`src/rtl/cvp14_pkg.sv`:
```
// Shared constants, state encoding and core opcodes for the vector load/store sequencer.
package cvp14_pkg;

   localparam int ELEMS  = 16;
   localparam int WORD_W = 16;
   localparam int ADDR_W = 16;
   localparam int IDX_W  = $clog2(ELEMS);
   localparam int VEC_W  = ELEMS * WORD_W;

   // Core opcodes that raise start (and is_store for VST)
   localparam logic [3:0] VLD = 4'b0100;
   localparam logic [3:0] VST = 4'b0101;

   typedef enum logic [2:0] {
      S_IDLE,
      S_LD_ISSUE,
      S_LD_DRAIN,
      S_ST_ISSUE,
      S_FINISH
   } state_t;

endpackage

```
`src/rtl/lane_mux.sv`:
```
// 16:1 word select used to slice the latched store vector onto the memory bus.
module lane_mux
   import cvp14_pkg::*;
(
   input  logic [VEC_W-1:0]  vec,
   input  logic [IDX_W-1:0]  sel,
   output logic [WORD_W-1:0] word
);

   assign word = vec[sel*WORD_W +: WORD_W];

endmodule

```
`src/rtl/vector_lsu.sv`:
```
// Vector load/store sequencer: turns one core command into up to 16 sequential
// word accesses, assembling loads into a 256-bit vector.
module vector_lsu
   import cvp14_pkg::*;
(
   input  logic              Clk1,
   input  logic              Reset,
   input  logic              start,
   input  logic              is_store,
   input  logic [ADDR_W-1:0] base_addr,
   input  logic [IDX_W-1:0]  count,
   input  logic [VEC_W-1:0]  st_vector,
   output logic              busy,
   output logic              done,
   output logic [VEC_W-1:0]  ld_vector,
   output logic [ADDR_W-1:0] Addr,
   output logic              RD,
   output logic              WR,
   output logic [WORD_W-1:0] dataOut,
   input  logic              MemWait,
   input  logic [WORD_W-1:0] DataIn
);

   state_t              state, state_next;
   logic [ADDR_W-1:0]   base_q;
   logic [IDX_W-1:0]    count_q;
   logic [VEC_W-1:0]    st_vec_q;
   logic [IDX_W-1:0]    issue_idx;
   logic [IDX_W-1:0]    cap_idx;
   logic                pend;
   logic [ADDR_W-1:0]   addr_hold;
   logic [WORD_W-1:0]   data_hold;
   logic [ADDR_W-1:0]   issue_addr;
   logic [WORD_W-1:0]   lane_word;
   logic                accept;

   assign issue_addr = base_q + {{(ADDR_W-IDX_W){1'b0}}, issue_idx};
   assign accept     = (RD | WR) & ~MemWait;

   lane_mux u_lane_mux (
      .vec  (st_vec_q),
      .sel  (issue_idx),
      .word (lane_word)
   );

   always_comb begin
      state_next = state;
      busy       = 1'b0;
      done       = 1'b0;
      RD         = 1'b0;
      WR         = 1'b0;
      Addr       = addr_hold;
      dataOut    = data_hold;
      case (state)
         S_IDLE: begin
            if (start) state_next = is_store ? S_ST_ISSUE : S_LD_ISSUE;
         end
         S_LD_ISSUE: begin
            busy = 1'b1;
            RD   = 1'b1;
            Addr = issue_addr;
            if (!MemWait && issue_idx == count_q) state_next = S_LD_DRAIN;
         end
         S_LD_DRAIN: begin
            busy = 1'b1;
            if (pend && cap_idx == count_q) state_next = S_FINISH;
         end
         S_ST_ISSUE: begin
            busy    = 1'b1;
            WR      = 1'b1;
            Addr    = issue_addr;
            dataOut = lane_word;
            if (!MemWait && issue_idx == count_q) state_next = S_FINISH;
         end
         S_FINISH: begin
            done       = 1'b1;
            state_next = S_IDLE;
         end
         default: state_next = S_IDLE;
      endcase
   end

   always_ff @(posedge Clk1) begin
      if (Reset) begin
         state     <= S_IDLE;
         issue_idx <= '0;
         cap_idx   <= '0;
         pend      <= 1'b0;
         ld_vector <= '0;
         addr_hold <= '0;
         data_hold <= '0;
      end else begin
         state <= state_next;
         pend  <= RD & ~MemWait;
         if (RD | WR) begin
            addr_hold <= Addr;
            data_hold <= dataOut;
         end
         if (accept) issue_idx <= issue_idx + 1'b1;
         // Read data arrives the cycle after acceptance, regardless of MemWait
         if (pend) begin
            ld_vector[cap_idx*WORD_W +: WORD_W] <= DataIn;
            cap_idx <= cap_idx + 1'b1;
         end
         if (state == S_IDLE && start) begin
            issue_idx <= '0;
            cap_idx   <= '0;
            ld_vector <= '0;
         end
      end
   end

   always_ff @(posedge Clk1) begin
      if (state == S_IDLE && start) begin
         base_q   <= base_addr;
         count_q  <= count;
         st_vec_q <= st_vector;
      end
   end

endmodule

```
`config.mk`:
```
export PLATFORM = asap7
export DESIGN_NAME = vector_lsu
export DESIGN_NICKNAME = d
export VERILOG_FILES = /design/src/rtl/cvp14_pkg.sv /design/src/rtl/lane_mux.sv /design/src/rtl/vector_lsu.sv
export SDC_FILE = /design/constraint.sdc
export NUM_CORES = 1
export LEC_CHECK = 0
export CORE_MARGIN = 0.75
export CORE_UTILIZATION = 30
export CORNER = BC
export CTS_CLUSTER_SIZE = 16
export DETAILED_ROUTE_END_ITERATION = 8
export DONT_BUFFER_PORTS = 1
export PLACE_DENSITY = 0.58
export SYNTH_ARGS = -nofsm -noshare
export SYNTH_HDL_FRONTEND = slang
export SYNTH_SLANG_ARGS = --single-unit
```
`constraint.sdc`:
```
# times in ps, capacitances in fF
create_clock -name Clk1 -period 675 [get_ports Clk1]
set_clock_uncertainty 10 [all_clocks]
set_input_delay 168.75 -clock Clk1 [delete_from_list [all_inputs] [get_ports Clk1]]
set_output_delay 168.75 -clock Clk1 [all_outputs]
set_load 2 [all_outputs]
```
==> impl_metrics.csv, run 1 <==
group,metric,value,unit
logic_synthesis,ys.flop_type,"DFFHQNx1",
outcome,status,"finished, final reports clean",
critical_path,cp_slowest_cell,"DFFHQNx2",
critical_path,required,496,ps
critical_path,crit_arrival,365,ps
power,ir_drop,0.002829,V
sta,finalMaxSlewViolations,0,
power,power_leakage,233.4,nW
critical_path,crit_chain,"BUFx6f, AND2x2, AO21x1, AO221x1, OA222x2, INVx1",
final_layout,nFillCells,5330,
sta,worstMarginPinSlew,293.9,ps
clock_network,cts-hold-fix-buffers,0,
global_routing,grt_usage,9.552,%
route,viasPerCell,8.143,
power,p_per_area,9628,nW/um2
route,m2_length,3903,um
clock_network,root_buffer,"BUFx8",
floorplanning,start_util,30.13,%
floorplanning,die_area,1308,um2
critical_path,cp-end-kind,"output port",
sta,setup_slack,131.6,ps
power,combPwrFrac,20.9,%
power,intPower,0.002566,W
power,p_seq_share,49.5,%
flow_run,drv.max_cap_violation_count,0,
final_layout,stdcell_count,2941,
final_layout,drive_gt1_share,23.59,%
logic_synthesis,synth_top_cell_by_area,"DFFHQNx1",
logic_synthesis,ys_types,41,
floorplanning,core_area,1196,um2
sta,hold_viol_final,0,
clock_network,numCtsBuffers,42,
placement,place_ws,238.5,ps
clock_network,cts_tree,"done",
logic_synthesis,syn_avg_cell_area,0.1303,um2
placement,gp_congestion,0.5699,
clock_network,clock_sinks,576,
power,p_clk_share,29.6,%
placement,dpl.hpwl,7852,um
critical_path,crit_type,"flop to output port",
route,drc,0,
final_layout,diodes,0,
hold_path,hold_class,"flop to flop",
final_layout,syn2layout_area_growth,2.378,%
route,routedWlPerCell,3.688,um
final_layout,final_util,30.85,%
sta,setup-tns-final,0,ps
logic_synthesis,synth_top_cell_area_share,46.59,%
global_routing,grt_max_degree,129,
clock_network,clkLatencyLatePin,80,ps
clock_network,cts.clk_slew.worst_paths,13,ps
sta,timing.final.crit_share,80.50,%
final_layout,nets,2911,
route,drt-total-wl,10850,um
route,vias,23950,
logic_synthesis,ys_ff_latch,576,
sta,setup_viol,0,
placement,dp_cells,2890,
placement,portBuffers,0,
final_layout,seq_area,168.0,um2
clock_network,post-cts-setup-buffer-count,0,
floorplanning,fp.dieH,36.16,um
logic_synthesis,yosysWarnings,1,
logic_synthesis,async_reset_ff_share,0,%
floorplanning,pin_count,589,
floorplanning,chipWidth,36.16,um
logic_synthesis,syn_inst,2766,
global_routing,overflow,0,
sta,fmax,1840,MHz
floorplanning,row_count,128,
sta,rsz0062_at_grt,"no",
global_routing,grt_pass1_wl,14720,um
route,wl_m3,4813,um
route,drt_iter0_drc,743,
clock_network,ctsResizeCount,0,
sta,layout_min_cycle_time,543.4,ps
clock_network,h-tree-depth,2,
logic_synthesis,ys_seq_area_share,46.59,%
route,drtPass1Iterations,5,
logic_synthesis,synth_nets,3064,
critical_path,start_kind,"flop",
sta,relSlewSlack,8.167,%
logic_synthesis,ys_top_cells_by_area,"DFFHQNx1 47%, AO21x1 13%, NOR2x1 8.3%",
logic_synthesis,synth.cell_area,360.5,um2
sta,hold_slack,32.78,ps
critical_path,path_buf_inv,2,
route,final_antenna_net_count,0,
critical_path,slowest_delay,58,ps
critical_path,critPathMaxFanout,128,
critical_path,critPathTopFamily,"compound AO/OA/AOI/OAI gates",
clock_network,clockBufferDepth,3,
power,switchingPower,0.0009866,W
final_layout,multi_input_area,163.2,um2
power,sw_frac_of_total,27.77,%
global_routing,first_global_vias,20398,
route,dr_wl_m4,1726,um
[cells in the mapped netlist, types with 10 or more instances]
| master | n |
|---|---|
| DFFHQNx1 | 576 |
| AO221x1 | 40 |
| AND3x1 | 48 |
| OR3x1 | 19 |
| BUFx6f | 12 |
| INVx1 | 275 |
| AND2x2 | 210 |
| BUFx3 | 10 |
| OA211x2 | 211 |
| XOR2x2 | 17 |
| AO21x1 | 532 |
| NAND2x1 | 116 |
| OA21x2 | 62 |
| BUFx2 | 193 |
| NOR2x1 | 344 |
| AO22x1 | 23 |
| OR2x2 | 12 |
[path summary, 6_finish.rpt]
path	slack (ps)	startpoint	end	depth (start not counted)
worst max-delay path	132	issue_idx[0]	dataOut[7]	6
worst min-delay path	33	addr_hold[3]	addr_hold[3]	1
worst max register to register	327	state[1]	ld_vector[7]	5
worst min register to register	33	addr_hold[3]	addr_hold[3]	1
[layout make-up]
type,count,share of cell area [%]
well taps,321,2.536
multi-input cells,1694,44.22
repair buffers,20,0.6005
flip-flops and latches,576,45.52
clock inverters,4,0.2212
inverters,279,3.334
clock buffers,47,3.575
[per-layer routing]
metal | track usage, % | vias up
M4 | 6.344 | 311
M5 | 2.399 | 6
M3 | 17.90 | 1703
M2 | 20.38 | 13066
M7 | 0 | -
M6 | 0 | 0
M1 | - | 8864
[power groups by stage]
stage / Sequential [W] / Clock, W / Combinational [W]
6_report: 0.00176 / 0.00105 / 0.000744
5_1_grt: 0.00177 / 0.00110 / 0.000777
4_1_cts: 0.00176 / 0.00106 / 0.000744
3_5_place_dp: 0.00180 / 0 / 0.000741
3_3_place_gp: 0.00180 / 0 / 0.000741
2_1_floorplan: 0.00177 / 0 / 0.000675
[worst reg2reg max path, stage by stage (launching register included)]
cell and delay [ps]:
DFFHQNx1 64, INVx2 18, OR4x2 45, AND2x4 27
BUFx3 48, OA211x2 129
[logic make-up after synthesis]
family | Yosys count | share of synthesized area, %
AOI/OAI and AO/OA | 900 | 25.37
and+or+nand+nor | 769 | 18.78
DFF | 576 | 46.59
buffers and inverters | 496 | 8.142
xor gates and xnor gates | 22 | 0.9788
adders and majority gates | 3 | 0.1294
[flip-flops by register name (all words and copies together) (netlist names)]
register,cells
cap_idx,4
state,3
issue_idx,4
count_q,4
st_vec_q,256
addr_hold,16
data_hold,16
base_q,16
ld_vector,256
pend,1
[cell usage in the layout, fill, tap and decap left out, types with 2 or more instances in the layout]
| cell | instances |
|---|---|
| INVx1 | 274 |
| OA222x2 | 7 |
| NAND2x1 | 116 |
| XNOR2x2 | 5 |
| AO21x1 | 532 |
| INVx2 | 3 |
| OAI22x1 | 2 |
| OR4x1 | 8 |
| OA31x2 | 6 |
| MAJx2 | 2 |
| OA21x2 | 62 |
| INVx3 | 2 |
| AO221x1 | 40 |
| BUFx2 | 3 |
| BUFx16f | 37 |
| XOR2x2 | 17 |
| BUFx4f | 2 |
| AND3x1 | 48 |
| OA22x2 | 2 |
| BUFx3 | 12 |
| NOR2x1 | 344 |
| OR3x1 | 19 |
| OAI21x1 | 3 |
| OR2x2 | 12 |
| AOI21x1 | 8 |
| AND4x1 | 2 |
| OR5x1 | 5 |
| BUFx6f | 8 |
| DFFHQNx1 | 575 |
| AO22x1 | 23 |
| OA211x2 | 211 |
| AND2x2 | 210 |
| BUFx8 | 5 |
| INVx8 | 3 |
[metrics by stage]
stage / total power (W) / cell area [um2]
CTS: 0.003565 / 369.0
global route: 0.003647 / 369.0
floorplan: 0.002449 / 360.5
detailed placement: 0.002537 / 355.0
global placement: 0.002539 / 355.0
finish: 0.003553 / 369.0
No activity file was read; power rests on OpenSTA's default activity.
==> run 2, diff against run 1 <==
==> constraint.sdc (replaced) <==
# times in ps, capacitances in fF
create_clock -name Clk1 -period 510 [get_ports Clk1]
set_clock_uncertainty 10 [all_clocks]
set_input_delay 127.5 -clock Clk1 [delete_from_list [all_inputs] [get_ports Clk1]]
set_output_delay 127.5 -clock Clk1 [all_outputs]
set_load 2 [all_outputs]
==> impl_metrics.csv, run 2 (synthesis gave the netlist of run 1 again) <==
group,metric,value,unit
final_layout,drive_gt1_share,23.85,%
route,final_antenna_net_count,0,
route,drt_iter0_drc,764,
critical_path,ff2ff_path_depth,5,
placement,dpl.hpwl,8036,um
sta,setup_viol,0,
clock_network,clockBufferDepth,3,
sta,rsz0062_at_grt,"no",
critical_path,crit_arrival,343,ps
route,drc,0,
critical_path,path_depth,6,
placement,portBuffers,0,
clock_network,cts_tree,"done",
global_routing,overflow,0,
sta,fmax,2081,MHz
sta,setup_slack,29.54,ps
route,vias,24014,
critical_path,crit_start,"issue_idx[0]",
floorplanning,fp.dieH,36.16,um
route,routedWlPerCell,3.700,um
floorplanning,start_util,30.13,%
floorplanning,row_count,128,
sta,relSlewSlack,27.05,%
critical_path,crit_type,"flop to output port",
sta,setup-tns-final,0,ps
power,p_per_area,12630,nW/um2
clock_network,h-tree-depth,2,
power,p_clk_share,29.1,%
final_layout,diodes,0,
clock_network,numCtsBuffers,41,
critical_path,cp-end-kind,"output port",
final_layout,layout_common_cells,"575 x DFFHQNx1, 532 x AO21x1, 344 x NOR2x1",
power,power_leakage,234.6,nW
sta,hold_viol_final,0,
critical_path,critPathMaxFanout,58,
critical_path,required,373,ps
power,intPower,0.003386,W
power,total_power,0.004674,W
final_layout,nets,2925,
clock_network,clock_sinks,576,
sta,layout_min_cycle_time,480.5,ps
sta,worstMarginPinSlew,233.5,ps
clock_network,clkLatencyLatePin,77,ps
final_layout,top_regs,"ld_vector (256), st_vec_q (256)",
power,switchingPower,0.001288,W
flow_run,drv.max_cap_violation_count,0,
global_routing,grt_pass1_wl,14850,um
clock_network,ctsResizeCount,0,
hold_path,min_path_cells,1,
route,drtPass1Iterations,4,
floorplanning,pin_count,589,
critical_path,timing.rr.start,"state[1]",
power,p_seq_share,49.7,%
global_routing,grt_max_degree,105,
route,viasPerCell,8.140,
critical_path,cp_slowest_cell,"DFFHQNx2",
placement,gp_congestion,0.5769,
sta,finalMaxSlewViolations,0,
power,ir_drop,0.003798,V
sta,timing.final.crit_share,94.21,%
floorplanning,chipWidth,36.16,um
global_routing,grt_usage,9.637,%
clock_network,cts.clk_slew.worst_paths,11,ps
placement,place_ws,117.4,ps
clock_network,cts-hold-fix-buffers,0,
outcome,status,"finished, final reports clean",
sta,hold_slack,32.52,ps
critical_path,slowest_delay,51,ps
power,combPwrFrac,21.2,%
clock_network,post-cts-setup-buffer-count,0,
power,sw_frac_of_total,27.56,%
critical_path,crit_chain,"INVx3, BUFx6f, AO21x1, AO221x1, OA222x2, INVx1",
route,drt-total-wl,10920,um
final_layout,syn2layout_area_growth,2.637,%
floorplanning,die_area,1308,um2
critical_path,start_kind,"flop",
floorplanning,core_area,1196,um2
critical_path,critPathTopFamily,"compound AO/OA/AOI/OAI gates",
hold_path,hold_class,"flop to flop",
hold_path,min_from,"addr_hold[3]",
clock_network,root_buffer,"BUFx8",
global_routing,first_global_vias,20485,
final_layout,mostFrequentLayoutCell,"DFFHQNx1",
critical_path,path_buf_inv,3,
[run 2: cell types whose count changed in the layout (fill, tap and decap cells not counted)]
cell	previous run	this run
BUFx16f	37	38
BUFx2	3	1
BUFx3	12	21
BUFx4f	2	0
BUFx6f	8	14
CKINVDCx12	1	0
INVx8	3	1
[run 2: worst paths after layout]
kind	endpoint	slack, ps
worst min-delay path	addr_hold[3]	33
worst min register to register	addr_hold[3]	33
worst max register to register	ld_vector[198]	155
worst max-delay path	dataOut[3]	30
[run 2: power groups by stage]
| stage | Combinational, W | Sequential, W | Clock (W) |
|---|---|---|---|
| 2_1_floorplan | 0.000894 | 0.00235 | 0 |
| 3_3_place_gp | 0.000991 | 0.00238 | 0 |
| 3_5_place_dp | 0.000991 | 0.00237 | 0 |
| 4_1_cts | 0.000994 | 0.00233 | 0.00137 |
| 5_1_grt | 0.00103 | 0.00234 | 0.00142 |
| 6_report | 0.000989 | 0.00232 | 0.00136 |
[run 2: routing by layer]
layer	track usage (%)	part of all wire, %	routed length, um
M3	17.83	44	4788
M5	2.109	3.4	370
M4	6.634	16	1788
M6	0	0.092	10
M2	20.90	36	3957
M7	0	0	0
[run 2: final cells by class]
cell class	count	area, um2
Clock buffer	44	13.14
Multi-Input combinational cell	1694	163.2
Timing Repair Buffer	35	3.878
Tap cell	321	9.360
Sequential cell	576	168.0
Fill cell	5396	826.3
Inverter	279	12.31
Clock inverter	1	0.1458
[run 2: through the flow]
stage               std cells  area, um2  util, %
floorplan                2766      360.5        -
global placement         2905      356.7    29.82
detailed placement       2905      356.7    29.82
CTS                      2950      370.0    30.93
global route             2950      370.0    30.93
finish                   2950      370.0    30.93
==> run 3, diff against run 2 <==
==> constraint.sdc (replaced) <==
# times in ps, capacitances in fF
create_clock -name Clk1 -period 570 [get_ports Clk1]
set_clock_uncertainty 10 [all_clocks]
set_input_delay 142.5 -clock Clk1 [delete_from_list [all_inputs] [get_ports Clk1]]
set_output_delay 142.5 -clock Clk1 [all_outputs]
set_load 10 [all_outputs]
==> impl_metrics.csv, run 3 (synthesis gave the netlist of run 1 again) <==
group,metric,value,unit
route,drtPass1Iterations,5,
floorplanning,die_area,1308,um2
placement,gp_congestion,0.5688,
final_layout,design_area,370.4,um2
route,drt_iter0_drc,808,
sta,setup_viol,0,
sta,layout_min_cycle_time,525.9,ps
critical_path,cp-end-kind,"output port",
critical_path,rrSetupSlack,225,ps
power,p_seq_share,48.7,%
power,p_per_area,11590,nW/um2
global_routing,first_global_vias,20291,
power,intPower,0.003101,W
sta,relSlewSlack,26.13,%
clock_network,numCtsBuffers,42,
sta,hold_viol_final,0,
route,dr_wl_m4,1719,um
sta,worstMarginPinSlew,236.4,ps
route,final_antenna_net_count,0,
critical_path,start_kind,"flop",
global_routing,grt_max_degree,109,
clock_network,clkLatencyLatePin,76,ps
sta,finalMaxSlewViolations,0,
critical_path,crit_type,"flop to output port",
clock_network,root_buffer,"BUFx8",
clock_network,cts_tree,"done",
floorplanning,row_count,128,
global_routing,grt_usage,9.401,%
route,viasPerCell,8.063,
clock_network,cts.clk_slew.worst_paths,11,ps
floorplanning,core_area,1196,um2
clock_network,ctsResizeCount,0,
flow_run,drv.max_cap_violation_count,0,
power,ir_drop,0.003108,V
sta,timing.final.crit_share,92.26,%
final_layout,stdcell_count,2950,
placement,dpl.hpwl,7853,um
clock_network,h-tree-depth,2,
route,drt-total-wl,10720,um
final_layout,syn2layout_area_growth,2.758,%
global_routing,grt_pass1_wl,14530,um
final_layout,final_util,30.96,%
final_layout,multi_input_area,163.2,um2
global_routing,overflow,0,
power,switchingPower,0.001191,W
sta,rsz0062_at_grt,"no",
route,wl_m3,4633,um
outcome,status,"finished, final reports clean",
route,routedWlPerCell,3.633,um
clock_network,clock_sinks,576,
critical_path,crit_arrival,373,ps
floorplanning,chipWidth,36.16,um
power,combPwrFrac,21.0,%
final_layout,seq_area,168.0,um2
sta,setup-tns-final,0,ps
power,sw_frac_of_total,27.76,%
route,drc,0,
clock_network,cts-hold-fix-buffers,0,
placement,place_area,355.7,um2
sta,fmax,1902,MHz
final_layout,layout_common_cells,"575 x DFFHQNx1, 532 x AO21x1, 344 x NOR2x1",
final_layout,nets,2920,
route,vias,23786,
final_layout,top_regs,"ld_vector (256), st_vec_q (256)",
floorplanning,start_util,30.13,%
floorplanning,pin_count,589,
floorplanning,fp.dieH,36.16,um
placement,dp_cells,2899,
critical_path,required,418,ps
final_layout,drive_gt1_share,23.85,%
final_layout,nFillCells,5376,
power,total_power,0.004292,W
clock_network,clockBufferDepth,3,
power,p_clk_share,30.2,%
final_layout,mostFrequentLayoutCell,"DFFHQNx1",
route,m2_length,3885,um
power,power_leakage,235.0,nW
hold_path,hold_class,"flop to flop",
placement,portBuffers,0,
final_layout,diodes,0,
clock_network,post-cts-setup-buffer-count,0,
critical_path,critPathMaxFanout,84,
[run 3: cell count changes in the layout (fill, tap and decap cells not counted)]
cell,previous run,this run
BUFx12,0,1
BUFx16f,38,40
BUFx2,1,2
BUFx24,0,1
BUFx3,21,23
BUFx4f,0,1
BUFx6f,14,6
INVx3,2,3
INVx8,1,0
[run 3: path summary, 6_finish.rpt]
| path | startpoint | to | cells after the start |
|---|---|---|---|
| setup / recovery | issue_idx[0] | dataOut[13] | 6 |
| hold / removal | addr_hold[3] | addr_hold[3] | 1 |
| setup reg to reg | state[1] | ld_vector[25] | 5 |
| hold reg to reg | addr_hold[3] | addr_hold[3] | 1 |
[run 3: final cells by class]
type	instances	share of cell area, %
Timing Repair Buffer	29	0.7793
Sequential cell	576	45.35
Clock buffer	50	3.952
Clock inverter	1	0.01968
Tap cell	321	2.527
Inverter	279	3.322
Multi-Input combinational cell	1694	44.05
[run 3: per-stage QoR]
step	hold WS [ps]	worst slack (ps)
2_1_floorplan	30.66	145.5
3_3_place_gp	31.91	126.6
3_5_place_dp	31.94	126.4
4_1_cts	32.78	41.42
5_1_grt	34.37	29.81
6_report	32.50	44.13
[run 3: layer usage]
layer	vias up	track usage, %
M7	-	0
M3	1642	17.19
M2	12932	20.21
M4	318	6.271
M6	2	0
M1	8882	-
M5	10	2.734
[run 3: critical path: stages, from the launching register on]
cell and delay (ps):
DFFHQNx2 47, BUFx3 35, AND2x2 48, AO21x1 18, AO221x1 23, OA222x2 24, INVx1 34
[run 3: power by group through the flow]
stage	Sequential (W)	Combinational, W	Clock [W]
detailed placement	0.00214	0.000900	0
CTS	0.00210	0.000903	0.00131
floorplan	0.00210	0.000850	0
global route	0.00210	0.000941	0.00135
finish	0.00209	0.000903	0.00130
global placement	0.00214	0.000897	0
